$ cat src/rtl/muldiv_pkg.sv
// Shared types and constants for the RV32M/RV64M multiply/divide execute unit.
package muldiv_pkg;

    typedef enum logic [2:0] {
        OP_MUL    = 3'b000,
        OP_MULH   = 3'b001,
        OP_MULHSU = 3'b010,
        OP_MULHU  = 3'b011,
        OP_DIV    = 3'b100,
        OP_DIVU   = 3'b101,
        OP_REM    = 3'b110,
        OP_REMU   = 3'b111
    } muldiv_op_e;

    typedef enum logic [1:0] {
        S_IDLE,
        S_MUL,
        S_DIV,
        S_DONE
    } muldiv_state_e;

    localparam logic [6:0] FUNCT7_MULDIV = 7'b0000001;
    localparam logic [6:0] OPCODE_OP     = 7'b0110011;

endpackage

$ cat src/rtl/muldiv_div_iter.sv
// Radix-2 restoring divider on unsigned magnitudes; the first step is taken on the start edge,
// so done_o rises XLEN-1 cycles after start and stays for one cycle.
module muldiv_div_iter #(
    parameter int XLEN = 32
) (
    input  logic            clk_i,
    input  logic            rst_i,
    input  logic            flush_i,
    input  logic            start_i,
    input  logic [XLEN-1:0] dividend_i,
    input  logic [XLEN-1:0] divisor_i,
    output logic [XLEN-1:0] quotient_o,
    output logic [XLEN-1:0] remainder_o,
    output logic            done_o
);
    localparam int CW = $clog2(XLEN + 1);

    logic [XLEN-1:0] quo_q, rem_q, dsr_q;
    logic [XLEN-1:0] quo_src, rem_src, dsr_src, quo_d, rem_d;
    logic [XLEN:0]   shifted, diff;
    logic [CW-1:0]   cnt_q;
    logic            busy;

    assign rem_src = start_i ? '0 : rem_q;
    assign quo_src = start_i ? dividend_i : quo_q;
    assign dsr_src = start_i ? divisor_i : dsr_q;

    // Partial remainder always stays below the divisor, so XLEN bits hold it after restore.
    assign shifted = {rem_src, quo_src[XLEN-1]};
    assign diff    = shifted - {1'b0, dsr_src};
    assign rem_d   = diff[XLEN] ? shifted[XLEN-1:0] : diff[XLEN-1:0];
    assign quo_d   = {quo_src[XLEN-2:0], ~diff[XLEN]};

    assign done_o = (cnt_q == CW'(XLEN));
    assign busy   = (cnt_q != '0) && !done_o;

    always_ff @(posedge clk_i) begin
        if (rst_i) begin
            quo_q <= '0;
            rem_q <= '0;
            dsr_q <= '0;
            cnt_q <= '0;
        end else if (flush_i) begin
            cnt_q <= '0;
        end else if (start_i || busy) begin
            quo_q <= quo_d;
            rem_q <= rem_d;
            if (start_i) dsr_q <= divisor_i;
            cnt_q <= start_i ? CW'(1) : cnt_q + CW'(1);
        end else if (done_o) begin
            cnt_q <= '0;
        end
    end

    assign quotient_o  = quo_q;
    assign remainder_o = rem_q;

endmodule

$ cat src/rtl/muldiv_unit.sv
// M-extension execute unit: pipelined multiply, iterative divide, valid/ready on both sides.
module muldiv_unit
    import muldiv_pkg::*;
#(
    parameter int XLEN       = 32,
    parameter int MUL_STAGES = 2
) (
    input  logic            clk_i,
    input  logic            rst_i,
    input  logic            flush_i,
    input  logic            valid_i,
    output logic            ready_o,
    input  logic [2:0]      funct3_i,
    input  logic [XLEN-1:0] rs1_i,
    input  logic [XLEN-1:0] rs2_i,
    output logic            valid_o,
    input  logic            ready_i,
    output logic [XLEN-1:0] result_o
);
    localparam int CW       = $clog2(MUL_STAGES + 1);
    localparam int MUL_LAST = (MUL_STAGES > 1) ? MUL_STAGES - 2 : 0;

    muldiv_state_e state_q;
    muldiv_op_e    op_q;
    logic [CW-1:0] cnt_q;
    logic          q_neg_q, r_neg_q;

    logic            accept, is_div, div_signed, div_zero, div_ovf, div_special, div_start, div_done;
    logic [XLEN-1:0] special_res, div_a, div_b, div_quo, div_rem, div_res, mul_res;
    logic [XLEN:0]   mul_a, mul_b;
    logic [2*XLEN-1:0] prod_d;

    function automatic logic [XLEN-1:0] mul_pick(input logic [2*XLEN-1:0] p, input muldiv_op_e op);
        return (op == OP_MUL) ? p[XLEN-1:0] : p[2*XLEN-1:XLEN];
    endfunction

    assign ready_o = (state_q == S_IDLE) && !rst_i;
    assign accept  = valid_i && ready_o && !flush_i;
    assign is_div  = funct3_i[2];

    // Only bits up to 2*XLEN-1 are ever selected, so the extended product is kept at that width.
    assign mul_a  = {(funct3_i[1:0] != 2'b11) & rs1_i[XLEN-1], rs1_i};
    assign mul_b  = {(funct3_i[1:0] == 2'b01) & rs2_i[XLEN-1], rs2_i};
    assign prod_d = {{(XLEN-1){mul_a[XLEN]}}, mul_a} * {{(XLEN-1){mul_b[XLEN]}}, mul_b};

    generate
        if (MUL_STAGES == 1) begin : g_mul_comb
            assign mul_res = mul_pick(prod_d, muldiv_op_e'(funct3_i));
        end else begin : g_mul_pipe
            logic [2*XLEN-1:0] pipe_q [MUL_STAGES-1];
            always_ff @(posedge clk_i) begin
                if (rst_i) begin
                    for (int i = 0; i < MUL_STAGES - 1; i++) pipe_q[i] <= '0;
                end else begin
                    if (accept && !is_div) pipe_q[0] <= prod_d;
                    for (int i = 1; i < MUL_STAGES - 1; i++) pipe_q[i] <= pipe_q[i-1];
                end
            end
            assign mul_res = mul_pick(pipe_q[MUL_STAGES-2], op_q);
        end
    endgenerate

    assign div_signed  = !funct3_i[0];
    assign div_zero    = (rs2_i == '0);
    assign div_ovf     = div_signed && (rs1_i == {1'b1, {(XLEN-1){1'b0}}}) && (&rs2_i);
    assign div_special = div_zero || div_ovf;
    assign special_res = div_zero ? (funct3_i[1] ? rs1_i : '1) : (funct3_i[1] ? '0 : rs1_i);
    assign div_start   = accept && is_div && !div_special;
    assign div_a       = (div_signed && rs1_i[XLEN-1]) ? '0 - rs1_i : rs1_i;
    assign div_b       = (div_signed && rs2_i[XLEN-1]) ? '0 - rs2_i : rs2_i;

    muldiv_div_iter #(.XLEN(XLEN)) u_div (
        .clk_i       (clk_i),
        .rst_i       (rst_i),
        .flush_i     (flush_i),
        .start_i     (div_start),
        .dividend_i  (div_a),
        .divisor_i   (div_b),
        .quotient_o  (div_quo),
        .remainder_o (div_rem),
        .done_o      (div_done)
    );

    assign div_res = (op_q == OP_REM || op_q == OP_REMU) ? (r_neg_q ? '0 - div_rem : div_rem)
                                                         : (q_neg_q ? '0 - div_quo : div_quo);

    always_ff @(posedge clk_i) begin
        if (rst_i) begin
            state_q  <= S_IDLE;
            op_q     <= OP_MUL;
            cnt_q    <= '0;
            q_neg_q  <= 1'b0;
            r_neg_q  <= 1'b0;
            valid_o  <= 1'b0;
            result_o <= '0;
        end else if (flush_i) begin
            state_q <= S_IDLE;
            cnt_q   <= '0;
            valid_o <= 1'b0;
        end else begin
            case (state_q)
                S_IDLE: if (accept) begin
                    op_q  <= muldiv_op_e'(funct3_i);
                    cnt_q <= '0;
                    if (!is_div) begin
                        if (MUL_STAGES == 1) begin
                            state_q  <= S_DONE;
                            valid_o  <= 1'b1;
                            result_o <= mul_res;
                        end else begin
                            state_q <= S_MUL;
                        end
                    end else if (div_special) begin
                        state_q  <= S_DONE;
                        valid_o  <= 1'b1;
                        result_o <= special_res;
                    end else begin
                        state_q <= S_DIV;
                        q_neg_q <= div_signed && (rs1_i[XLEN-1] ^ rs2_i[XLEN-1]);
                        r_neg_q <= div_signed && rs1_i[XLEN-1];
                    end
                end
                S_MUL: if (cnt_q == CW'(MUL_LAST)) begin
                    state_q  <= S_DONE;
                    valid_o  <= 1'b1;
                    result_o <= mul_res;
                end else begin
                    cnt_q <= cnt_q + CW'(1);
                end
                S_DIV: if (div_done) begin
                    state_q  <= S_DONE;
                    valid_o  <= 1'b1;
                    result_o <= div_res;
                end
                S_DONE: if (ready_i) begin
                    state_q <= S_IDLE;
                    valid_o <= 1'b0;
                end
                default: state_q <= S_IDLE;
            endcase
        end
    end

endmodule

$ cat config.mk
export PLATFORM = asap7
export DESIGN_NAME = muldiv_unit
export DESIGN_NICKNAME = d
export VERILOG_FILES = /design/src/rtl/muldiv_pkg.sv /design/src/rtl/muldiv_div_iter.sv /design/src/rtl/muldiv_unit.sv
export SDC_FILE = /design/constraint.sdc
export NUM_CORES = 2
export LEC_CHECK = 0
export BUFFER_PORTS_ARGS = -buffer_cell BUFx2_ASAP7_75t_R
export CORE_MARGIN = 1
export CORE_UTILIZATION = 59
export CORNER = BC
export CTS_CLUSTER_DIAMETER = 5
export DETAILED_ROUTE_END_ITERATION = 8
export PLACE_DENSITY = 0.92
export SYNTH_ARGS = -nofsm -noshare
export SYNTH_HDL_FRONTEND = slang
export SYNTH_HIERARCHICAL = 1
export SYNTH_MINIMUM_KEEP_SIZE = 0
export SYNTH_SLANG_ARGS = --single-unit
$ cat constraint.sdc
# times in ps, capacitances in fF
create_clock -name clk_i -period 805 [get_ports clk_i]
set_input_delay 120.75 -clock clk_i [delete_from_list [all_inputs] [get_ports clk_i]]
set_output_delay 120.75 -clock clk_i [all_outputs]
set_load 1 [all_outputs]
$ cat asap7_excerpts/config.mk
# From asap7/config.mk (excerpt)
# A value set with ?= is a default, which the design's own settings replace.
export DONT_USE_CELLS          = *x1p*_ASAP7* *xp*_ASAP7*
export DONT_USE_CELLS          += SDF* ICG*
export MIN_ROUTING_LAYER       ?= M2
export MIN_CLK_ROUTING_LAYER   ?= M4
export MAX_ROUTING_LAYER       ?= M7
$ cat asap7_excerpts/tech.lef
# From asap7/lef/asap7_tech_1x_201209.lef (excerpt)
LAYER M2
  TYPE ROUTING ;
  DIRECTION HORIZONTAL ;
  WIDTH 0.018 ;
  PITCH 0.045 0.036 ;
END M2
LAYER M3
  TYPE ROUTING ;
  DIRECTION VERTICAL ;
  PITCH 0.036 ;
  WIDTH 0.018 ;
END M3
LAYER M4
  TYPE ROUTING ;
  DIRECTION HORIZONTAL ;
  PITCH 0.048 ;
  WIDTH 0.024 ;
END M4
LAYER M5
  TYPE ROUTING ;
  DIRECTION VERTICAL ;
  PITCH 0.048 ;
  WIDTH 0.024 ;
END M5
LAYER M6
  TYPE ROUTING ;
  DIRECTION HORIZONTAL ;
  PITCH 0.064 ;
  WIDTH 0.032 ;
END M6
LAYER M7
  TYPE ROUTING ;
  DIRECTION VERTICAL ;
  PITCH 0.064 ;
  WIDTH 0.032 ;
  TYPE ROUTING ;
  DIRECTION VERTICAL ;
END M7
# From asap7/lef/asap7sc7p5t_28_R_1x_220121a.lef (excerpt)
SITE asap7sc7p5t
  CLASS CORE ;
  SIZE 0.054 BY 0.270 ;
END asap7sc7p5t
$ cat asap7_excerpts/setRC.tcl
# From asap7/setRC.tcl (excerpt)
# Resistance in kohm and capacitance in fF, per um of wire. Final timing uses extracted values instead.
set_layer_rc -layer M2 -resistance 4.62311E-02 -capacitance 1.84542E-01
set_layer_rc -layer M3 -resistance 3.63251E-02 -capacitance 1.53955E-01
set_layer_rc -layer M4 -resistance 2.03083E-02 -capacitance 1.89434E-01
set_layer_rc -layer M5 -resistance 1.93005E-02 -capacitance 1.71593E-01
set_layer_rc -layer M6 -resistance 1.18619E-02 -capacitance 1.76146E-01
set_layer_rc -layer M7 -resistance 1.25311E-02 -capacitance 1.47030E-01
set_wire_rc -signal -resistance 3.23151E-02 -capacitance 1.73323E-01
set_wire_rc -clock -resistance 5.13971E-02 -capacitance 1.44549E-01
$ cat asap7_excerpts/cells.lib
/* Parts of the Liberty data used for synthesis and timing (excerpt, values as in the source). It
   holds, for a selection of cell families, the type with the most instances after synthesis. It
   also covers part of the worst setup path after synthesis. Delay tables are given for some arcs of
   that path. Of an arc's conditions, only those that set its delay on the path are kept. Units and
   nominal conditions, the same in each file, are given once. Other cells, attributes and tables are
   omitted. */
/* asap7/lib/NLDM/asap7sc7p5t_INVBUF_RVT_FF_nldm_220122.lib.gz */
library (asap7sc7p5t_INVBUF_RVT_FF_nldm_211120) {
  delay_model : table_lookup;
  capacitive_load_unit (1,ff);
  leakage_power_unit : "1pW";
  time_unit : "1ps";
  voltage_unit : "1V";
  nom_temperature : 0;
  nom_voltage : 0.77;
  operating_conditions (PVT_0P77V_0C) {
    process : 1;
    temperature : 0;
    voltage : 0.77;
  }
  cell (INVx1_ASAP7_75t_R) {
    area : 0.04374;
    leakage_power () {
      value : 32.6162;
    }
    pin (Y) {
      direction : output;
      function : "!A";
      max_capacitance : 46.08;
    }
    pin (A) {
      direction : input;
      capacitance : 0.683716;
    }
  }
}
/* asap7/lib/NLDM/asap7sc7p5t_SIMPLE_RVT_FF_nldm_211120.lib.gz */
library (asap7sc7p5t_SIMPLE_RVT_FF_nldm_250407) {
  lu_table_template (delay_template_7x7) {
    variable_1 : input_net_transition;
    variable_2 : total_output_net_capacitance;
  }
  cell (AND2x2_ASAP7_75t_R) {
    area : 0.08748;
    cell_leakage_power : 91.3895;
    leakage_power () {
      value : 91.3895;
    }
    pin (Y) {
      direction : output;
      function : "(A * B)";
      max_capacitance : 92.16;
      timing () {
        related_pin : "A";
        timing_sense : positive_unate;
        timing_type : combinational;
        cell_rise (delay_template_7x7) {
          index_1 ("5, 10, 20, 40, 80, 160, 320");
          index_2 ("1.44, 2.88, 5.76, 11.52, 23.04, 46.08, 92.16");
          values ( \
            "14.6598, 17.17, 21.5001, 29.4075, 44.7369, 75.1888, 135.979", \
            "15.6383, 18.1461, 22.4705, 30.3905, 45.7243, 76.1816, 136.974", \
            "17.3846, 19.9057, 24.2429, 32.1739, 47.51, 77.9639, 138.773", \
            "19.8962, 22.4671, 26.8813, 34.9042, 50.2666, 80.7151, 141.524", \
            "23.2849, 25.939, 30.4172, 38.4643, 53.8928, 84.4278, 145.21", \
            "27.1954, 30.0272, 34.6335, 42.7842, 58.2199, 88.7112, 149.591", \
            "30.6448, 33.8535, 38.8418, 47.1981, 62.8445, 93.355, 154.276" \
          );
        }
      }
    }
    pin (A) {
      direction : input;
      capacitance : 0.565527;
    }
    pin (B) {
      direction : input;
      capacitance : 0.577011;
    }
  }
  cell (FAx1_ASAP7_75t_R) {
    area : 0.20412;
    cell_leakage_power : 145.43;
    leakage_power () {
      value : 145.43;
    }
    pin (CON) {
      direction : output;
      function : "(!A * !B) + (!A * !CI) + (!B * !CI)";
      max_capacitance : 46.08;
    }
    pin (SN) {
      direction : output;
      function : "(A * B * !CI) + (A * !B * CI) + (!A * B * CI) + (!A * !B * !CI)";
      max_capacitance : 46.08;
    }
    pin (A) {
      direction : input;
      capacitance : 2.04328;
    }
    pin (B) {
      direction : input;
      capacitance : 2.24198;
    }
    pin (CI) {
      direction : input;
      capacitance : 1.65129;
    }
  }
  cell (NAND2x1_ASAP7_75t_R) {
    area : 0.08748;
    pin (Y) {
      direction : output;
      function : "(!A) + (!B)";
      max_capacitance : 46.08;
      timing () {
        related_pin : "B";
        timing_sense : negative_unate;
        timing_type : combinational;
        cell_rise (delay_template_7x7) {
          index_1 ("5, 10, 20, 40, 80, 160, 320");
          index_2 ("0.72, 1.44, 2.88, 5.76, 11.52, 23.04, 46.08");
          values ( \
            "6.22961, 8.31209, 12.2772, 19.9626, 35.14, 65.3641, 125.764", \
            "7.80387, 9.91639, 13.8902, 21.6295, 36.8554, 67.1283, 127.512", \
            "10.0462, 12.84, 17.2648, 25.0184, 40.2995, 70.6058, 131.058", \
            "13.3297, 16.99, 22.7989, 31.8865, 47.2529, 77.6117, 138.115", \
            "18.2496, 23.0692, 30.6842, 42.7136, 61.0688, 91.7357, 152.261", \
            "25.8527, 32.0535, 42.1948, 58.0262, 82.2779, 119.461, 180.477", \
            "38.1517, 46.3585, 59.5284, 80.5217, 112.785, 161.697, 236.168" \
          );
        }
      }
    }
    pin (A) {
      direction : input;
      capacitance : 1.07898;
    }
    pin (B) {
      direction : input;
      capacitance : 1.08055;
    }
  }
  cell (XNOR2x2_ASAP7_75t_R) {
    area : 0.16038;
    pin (Y) {
      direction : output;
      function : "(A * B) + (!A * !B)";
      max_capacitance : 92.16;
      timing () {
        related_pin : "B";
        timing_sense : negative_unate;
        timing_type : combinational;
        when : "!A";
        cell_fall (delay_template_7x7) {
          index_1 ("5, 10, 20, 40, 80, 160, 320");
          index_2 ("1.44, 2.88, 5.76, 11.52, 23.04, 46.08, 92.16");
          values ( \
            "24.56, 27.1547, 31.4057, 38.8004, 52.5193, 79.3931, 132.907", \
            "25.7601, 28.3497, 32.6001, 39.9901, 53.7281, 80.5736, 134.113", \
            "27.6704, 30.2613, 34.5213, 41.9206, 55.6373, 82.525, 136.033", \
            "30.3133, 32.8804, 37.1038, 44.4967, 58.2212, 85.0833, 138.608", \
            "34.0129, 36.5606, 40.8017, 48.1692, 61.8567, 88.7215, 142.259", \
            "38.8308, 41.4018, 45.6585, 53.0398, 66.7461, 93.5975, 147.034", \
            "44.7823, 47.3656, 51.6344, 59.0338, 72.7726, 99.6366, 153.142" \
          );
        }
      }
    }
    pin (A) {
      direction : input;
      capacitance : 1.08224;
    }
    pin (B) {
      direction : input;
      capacitance : 1.01434;
    }
  }
}
Cells and area after synthesis, for the excerpt's cell types
{"lib_cell": "INVx1", "count": 1988, "area_um2": 86.955}
{"lib_cell": "AND2x2", "count": 1195, "area_um2": 104.539}
{"lib_cell": "FAx1", "count": 1012, "area_um2": 206.569}
{"lib_cell": "XNOR2x2", "count": 402, "area_um2": 64.473}
{"lib_cell": "NAND2x1", "count": 332, "area_um2": 29.043}
{"lib_cell": "types not in the excerpt (41)", "count": 2419, "area_um2": 296.543}
{"lib_cell": "total", "count": 7348, "area_um2": 788.122}

Worst setup path after synthesis, arc by arc
No wires, ideal clock.
{"block": "synth_launch", "path_type": "input to register", "input_arrival_ps": 120.7}
{"lib_cell": "BUFx2", "pins": "A -> Y", "edges": "fall -> fall", "input_slew_ps": 0.0, "fanout": 10, "output_load_fF": 6.06, "cell_delay_ps": 18.2}
{"lib_cell": "BUFx2", "pins": "A -> Y", "edges": "fall -> fall", "input_slew_ps": 18.0, "fanout": 10, "output_load_fF": 7.07, "cell_delay_ps": 25.1}
{"lib_cell": "BUFx2", "pins": "A -> Y", "edges": "fall -> fall", "input_slew_ps": 20.5, "fanout": 10, "output_load_fF": 6.27, "cell_delay_ps": 24.9}
{"lib_cell": "BUFx2", "pins": "A -> Y", "edges": "fall -> fall", "input_slew_ps": 18.7, "fanout": 10, "output_load_fF": 8.32, "cell_delay_ps": 26.8}
{"lib_cell": "BUFx2", "pins": "A -> Y", "edges": "fall -> fall", "input_slew_ps": 23.6, "fanout": 10, "output_load_fF": 5.71, "cell_delay_ps": 25.0}
{"lib_cell": "AND2x2", "pins": "B -> Y", "edges": "fall -> fall", "input_slew_ps": 17.4, "fanout": 1, "output_load_fF": 2.04, "cell_delay_ps": 18.9}
{"lib_cell": "FAx1", "pins": "A -> CON", "edges": "fall -> rise", "input_slew_ps": 8.8, "fanout": 1, "output_load_fF": 0.68, "cell_delay_ps": 14.9}
{"lib_cell": "INVx1", "pins": "A -> Y", "edges": "rise -> fall", "input_slew_ps": 26.6, "fanout": 2, "output_load_fF": 1.73, "cell_delay_ps": 12.1}
{"lib_cell": "XNOR2x2", "pins": "A -> Y", "edges": "fall -> rise", "input_slew_ps": 14.7, "fanout": 1, "output_load_fF": 1.01, "cell_delay_ps": 22.2}
{"lib_cell": "XNOR2x2", "pins": "B -> Y", "edges": "rise -> fall", "input_slew_ps": 7.8, "fanout": 3, "output_load_fF": 3.24, "cell_delay_ps": 28.3}
{"lib_cell": "NAND2x1", "pins": "B -> Y", "edges": "fall -> rise", "input_slew_ps": 13.1, "fanout": 2, "output_load_fF": 1.25, "cell_delay_ps": 10.2}
{"lib_cell": "AND2x2", "pins": "A -> Y", "edges": "rise -> rise", "input_slew_ps": 15.2, "fanout": 1, "output_load_fF": 1.01, "cell_delay_ps": 15.8}
{"lib_cell": "(+10 left out)"}
{"lib_cell": "FAx1", "pins": "A -> SN", "edges": "rise -> fall", "input_slew_ps": 17.1, "fanout": 4, "output_load_fF": 4.91, "cell_delay_ps": 82.2}
{"lib_cell": "XOR2x2", "pins": "B -> Y", "edges": "fall -> rise", "input_slew_ps": 72.2, "fanout": 4, "output_load_fF": 2.69, "cell_delay_ps": 40.2}
{"lib_cell": "AND2x2", "pins": "A -> Y", "edges": "rise -> rise", "input_slew_ps": 14.1, "fanout": 4, "output_load_fF": 3.23, "cell_delay_ps": 19.4}
{"lib_cell": "INVx1", "pins": "A -> Y", "edges": "rise -> fall", "input_slew_ps": 13.7, "fanout": 1, "output_load_fF": 0.62, "cell_delay_ps": 6.2}
{"lib_cell": "OA21x2", "pins": "A1 -> Y", "edges": "fall -> fall", "input_slew_ps": 6.8, "fanout": 2, "output_load_fF": 1.76, "cell_delay_ps": 17.9}
{"lib_cell": "MAJx2", "pins": "C -> Y", "edges": "fall -> fall", "input_slew_ps": 8.9, "fanout": 1, "output_load_fF": 1.08, "cell_delay_ps": 19.9}
{"lib_cell": "MAJx2", "pins": "C -> Y", "edges": "fall -> fall", "input_slew_ps": 9.5, "fanout": 1, "output_load_fF": 0.62, "cell_delay_ps": 19.2}
{"lib_cell": "OA21x2", "pins": "A1 -> Y", "edges": "fall -> fall", "input_slew_ps": 8.0, "fanout": 1, "output_load_fF": 0.68, "cell_delay_ps": 16.3}
{"lib_cell": "INVx1", "pins": "A -> Y", "edges": "fall -> rise", "input_slew_ps": 6.2, "fanout": 1, "output_load_fF": 0.63, "cell_delay_ps": 5.3}
{"lib_cell": "AO21x1", "pins": "B -> Y", "edges": "rise -> rise", "input_slew_ps": 6.1, "fanout": 1, "output_load_fF": 1.01, "cell_delay_ps": 11.5}
{"lib_cell": "XNOR2x2", "pins": "B -> Y", "edges": "rise -> fall", "input_slew_ps": 9.6, "fanout": 1, "output_load_fF": 1.10, "cell_delay_ps": 25.1}
{"lib_cell": "OAI22x1", "pins": "B1 -> Y", "edges": "fall -> rise", "input_slew_ps": 7.8, "fanout": 1, "output_load_fF": 0.62, "cell_delay_ps": 9.5}
{"block": "synth_capture", "arrival_time_ps": 895.9, "required_ps": 792.3, "slack_ps": -103.6}

==> run_summary.xml <==
<?xml version="1.0" encoding="UTF-8"?>
<metrics>
  <group name="cells_and_area">
    <metric name="drive_gt1_share" unit="%">41.0</metric>
    <metric name="num-fill-cells" unit="">4492</metric>
    <metric name="antenna_cells" unit="">0</metric>
    <metric name="final_design_area_no_fill" unit="um2">841</metric>
    <metric name="final_net_count" unit="">8666</metric>
    <metric name="layout-area-overhead-vs-synth" unit="%">6.70</metric>
  </group>
  <group name="outcome">
    <metric name="violations" unit="">negative setup slack</metric>
    <metric name="outcome" unit="">finished with violations</metric>
  </group>
  <group name="synth">
    <metric name="post_synth.cell_area_avg" unit="um2">0.107</metric>
    <metric name="synthSimpleGateAreaFrac" unit="%">24.1</metric>
    <metric name="synth.top_cells.by_count" unit="">1988 x INVx1_ASAP7_75t_R, 1195 x AND2x2_ASAP7_75t_R, 1012 x FAx1_ASAP7_75t_R</metric>
    <metric name="mappedNetlistNets" unit="">8432</metric>
    <metric name="seq_area_frac_synth" unit="%">7.70</metric>
    <metric name="synth_largest_type_area_fraction" unit="%">26.2</metric>
    <metric name="synth.distinct_cells" unit="">46</metric>
    <metric name="yosys_register_bits" unit="">208</metric>
    <metric name="synthXorXnorAreaFrac" unit="%">12.3</metric>
    <metric name="postSynth.asyncResetShare" unit="%">0</metric>
    <metric name="post_synth_fa_ha_maj_area_fraction" unit="%">28.9</metric>
    <metric name="synth-compound-area-share" unit="%">12.1</metric>
    <metric name="synthFlopType" unit="">DFFHQNx1_ASAP7_75t_R</metric>
    <metric name="synth_most_common_cell" unit="">INVx1_ASAP7_75t_R</metric>
    <metric name="syn_inst" unit="">7348</metric>
    <metric name="synth.top_cells.by_area" unit="">FAx1_ASAP7_75t_R 26%, AND2x2_ASAP7_75t_R 13%, INVx1_ASAP7_75t_R 11%, XNOR2x2_ASAP7_75t_R 8.2%, DFFHQNx1_ASAP7_75t_R 7.7%</metric>
    <metric name="synthesis.yosys.warnings" unit="">33</metric>
    <metric name="mappedNetlistArea" unit="um2">788</metric>
    <metric name="synth_comb_area_leader" unit="">adder cells</metric>
    <metric name="synthDominantAreaCellType" unit="">FAx1_ASAP7_75t_R</metric>
  </group>
  <group name="routing">
    <metric name="wire_length_reported_by_the_detailed_router" unit="mm">24.4</metric>
    <metric name="antenna_violating_nets_post_route" unit="">0</metric>
    <metric name="detailroute.via_count" unit="">65500</metric>
    <metric name="route.detailed.wl_per_inst" unit="um">3.08</metric>
    <metric name="first_pass_iters" unit="">5</metric>
    <metric name="detail_route.vias_per_cell" unit="">8.25</metric>
    <metric name="detailedRoute.firstIterationViolations" unit="">2199</metric>
    <metric name="drc" unit="">0</metric>
  </group>
  <group name="timing">
    <metric name="clock_period_minus_final_worst_setup_slack" unit="ps">825</metric>
    <metric name="report.final.slew_viol_count" unit="">0</metric>
    <metric name="finalSetupViolCount" unit="">19</metric>
    <metric name="finClkSkew" unit="ps">11.7</metric>
    <metric name="finalHoldViolCount" unit="">0</metric>
    <metric name="setup_tns" unit="ps">-176</metric>
    <metric name="achievable-frequency" unit="MHz">1210</metric>
    <metric name="postLayoutSetupSlackWorst" unit="ps">-20.2</metric>
    <metric name="final.period_utilization" unit="%">103</metric>
    <metric name="timing.slew.headroom" unit="%">12.9</metric>
    <metric name="tightest_slew" unit="ps">279</metric>
  </group>
  <group name="setup_path">
    <metric name="timing.rr.end" unit="">result_o[30]</metric>
    <metric name="r2r_setup_slack" unit="ps">307</metric>
    <metric name="worst_setup_path_start_kind" unit="">primary input</metric>
    <metric name="critical_path_arrival" unit="ps">883</metric>
    <metric name="required" unit="ps">863</metric>
    <metric name="cpPeakStageDelay" unit="ps">66</metric>
    <metric name="worst_reg_to_reg_path_cell_count" unit="">16</metric>
    <metric name="critPathKind" unit="">primary input to flip-flop</metric>
    <metric name="critical_path.most_common_cell" unit="">FAx1_ASAP7_75t_R</metric>
    <metric name="critPathCapture" unit="">g_mul_pipe.pipe_q[0][44]</metric>
    <metric name="crit_path_start" unit="">rs2_i[0]</metric>
    <metric name="slowest_stage" unit="">FAx1_ASAP7_75t_R</metric>
    <metric name="rr_startpoint" unit="">u_div/remainder_o[0]</metric>
    <metric name="path_max_fanout" unit="">18</metric>
    <metric name="worstSetupEndpointType" unit="">flip-flop</metric>
  </group>
  <group name="global_routing">
    <metric name="grt_max_degree" unit="">67</metric>
    <metric name="globalRoute.totalOverflow" unit="">0</metric>
    <metric name="gr-usage-all-layers" unit="%">18.9</metric>
    <metric name="first_pass_grt_wire_length" unit="mm">35.0</metric>
    <metric name="first_global_vias" unit="">62800</metric>
  </group>
  <group name="run">
    <metric name="cap_violations" unit="">0</metric>
  </group>
  <group name="clocking">
    <metric name="clk-insertion-delay-late" unit="ps">80</metric>
    <metric name="clock_tree.buffer_depth" unit="">3</metric>
    <metric name="cts_htree_levels" unit="">1</metric>
    <metric name="clk_pin_slew_worst_paths" unit="ps">11</metric>
    <metric name="cts_hold_buffers" unit="">0</metric>
    <metric name="tritoncts_buffers" unit="">28</metric>
    <metric name="clockRootBuffer" unit="">BUFx8_ASAP7_75t_R</metric>
    <metric name="clock_tree_from_tritoncts" unit="">done</metric>
    <metric name="cts_sinks" unit="">208</metric>
  </group>
  <group name="hold_path">
    <metric name="hold_path_depth" unit="">1</metric>
    <metric name="hold_removal_path_class" unit="">flip-flop to flip-flop</metric>
  </group>
  <group name="die">
    <metric name="core-area" unit="um2">1330</metric>
    <metric name="design.die.area" unit="um2">1490</metric>
    <metric name="die_y" unit="um">38.5</metric>
    <metric name="fp.dieW" unit="um">38.5</metric>
    <metric name="floorplan.io_pins" unit="">106</metric>
    <metric name="initial_util" unit="%">59.2</metric>
    <metric name="std_cell_rows" unit="">135</metric>
  </group>
  <group name="placement">
    <metric name="routabilityCongestion" unit="">0.679</metric>
    <metric name="dpl.hpwl" unit="mm">18.9</metric>
    <metric name="dp_worst_setup_slack" unit="ps">-63.7</metric>
    <metric name="numPortBuffers" unit="">105</metric>
    <metric name="dpl-instance-area" unit="um2">824</metric>
  </group>
</metrics>
[cells in the final DEF (no fill, tap or decap), types with 19 or more instances in the layout]
cell type	count
XNOR2x2_ASAP7_75t_R	402
BUFx3_ASAP7_75t_R	405
INVx1_ASAP7_75t_R	1984
AOI21x1_ASAP7_75t_R	33
NOR2x1_ASAP7_75t_R	153
AND2x2_ASAP7_75t_R	1190
MAJx2_ASAP7_75t_R	162
OA211x2_ASAP7_75t_R	177
XOR2x2_ASAP7_75t_R	200
AO32x1_ASAP7_75t_R	44
AND4x1_ASAP7_75t_R	35
OR2x2_ASAP7_75t_R	87
BUFx6f_ASAP7_75t_R	105
AO21x1_ASAP7_75t_R	147
OAI22x1_ASAP7_75t_R	19
AO221x1_ASAP7_75t_R	41
NAND2x1_ASAP7_75t_R	330
OR4x1_ASAP7_75t_R	28
AND3x1_ASAP7_75t_R	139
AOI211x1_ASAP7_75t_R	39
OR3x1_ASAP7_75t_R	141
BUFx2_ASAP7_75t_R	107
OA21x2_ASAP7_75t_R	175
FAx1_ASAP7_75t_R	1012
OAI21x1_ASAP7_75t_R	97
BUFx16f_ASAP7_75t_R	25
DFFHQNx1_ASAP7_75t_R	208
[worst min path at each step]
stage	startpoint	slack, ps	endpoint
after global routing	g_mul_pipe.pipe_q[0][57]	37	g_mul_pipe.pipe_q[0][57]
after floorplan	g_mul_pipe.pipe_q[0][2]	34	g_mul_pipe.pipe_q[0][2]
after detailed placement	g_mul_pipe.pipe_q[0][2]	35	g_mul_pipe.pipe_q[0][2]
final	g_mul_pipe.pipe_q[0][2]	37	g_mul_pipe.pipe_q[0][2]
after CTS	g_mul_pipe.pipe_q[0][2]	36	g_mul_pipe.pipe_q[0][2]
after global placement	g_mul_pipe.pipe_q[0][2]	34	g_mul_pipe.pipe_q[0][2]
[critical path: cells and delay by family]
family / cells / cell delay [ps]
adders and majority gates: 8 / 330
buffers and inverters: 11 / 189
AOI/OAI and AO/OA: 4 / 80
xor gates and xnor gates: 2 / 71
and+or+nand+nor: 4 / 70
[per-stage QoR]
step           utilization, %  hold slack, ps  std cells
2_1_floorplan               -            33.7       7348
3_3_place_gp             61.9            34.4       7865
3_5_place_dp             61.9            34.8       7865
4_1_cts                  63.0            36.1       7917
5_1_grt                  63.2            37.1       7942
6_report                 63.2            36.6       7942
[state kept, by name, indices dropped and copies added, names as in the netlist]
register           flops
q_neg_q                1
state_q                2
u_div/dsr_q           32
cnt_q                  2
result_o              32
g_mul_pipe.pipe_q     64
valid_o                1
op_q                   3
u_div/cnt_q            6
u_div/remainder_o     32
u_div/quotient_o      32
r_neg_q                1
[layer usage]
layer  routed length [um]  vias up  part of all wire [%]  track usage, %
M1                      -    20000                     -               -
M6                    151       24                  0.62           0.158
M3                  12300     8713                    50            40.0
M5                   2080      146                   8.5            8.72
M2                   4870    34700                    20            33.8
M4                   5040     1944                    21            9.69
M7                     53        -                  0.22           0.187
[final cells by class]
| type | instances | area [um2] | share of cell area (%) |
|---|---|---|---|
| well taps | 338 | 9.86 | 1.17 |
| multi-input cells | 4735 | 610 | 72.5 |
| clock buffers | 33 | 9.96 | 1.18 |
| inverters | 1988 | 87.1 | 10.4 |
| flip-flops and latches | 208 | 60.7 | 7.21 |
| repair buffers | 621 | 59.2 | 7.04 |
| clock inverters | 19 | 4.43 | 0.527 |
[cell families after synthesis]
group / Yosys count
adders and majority gates: 1174
buffers and inverters: 2405
AOI/OAI and AO/OA: 816
xor gates and xnor gates: 602
and+or+nand+nor: 2143
DFF: 208
[repair_timing]
item | in CTS | in global routing
hold endpoints to repair | 0 | 0
setup buffers | 0 | 22
gates resized for setup | 0 | 16
endpoints found under the setup margin | 0 | 22
Power is not shown: default switching activity piles up to over one toggle a cycle in this logic, so the estimate is an artifact.
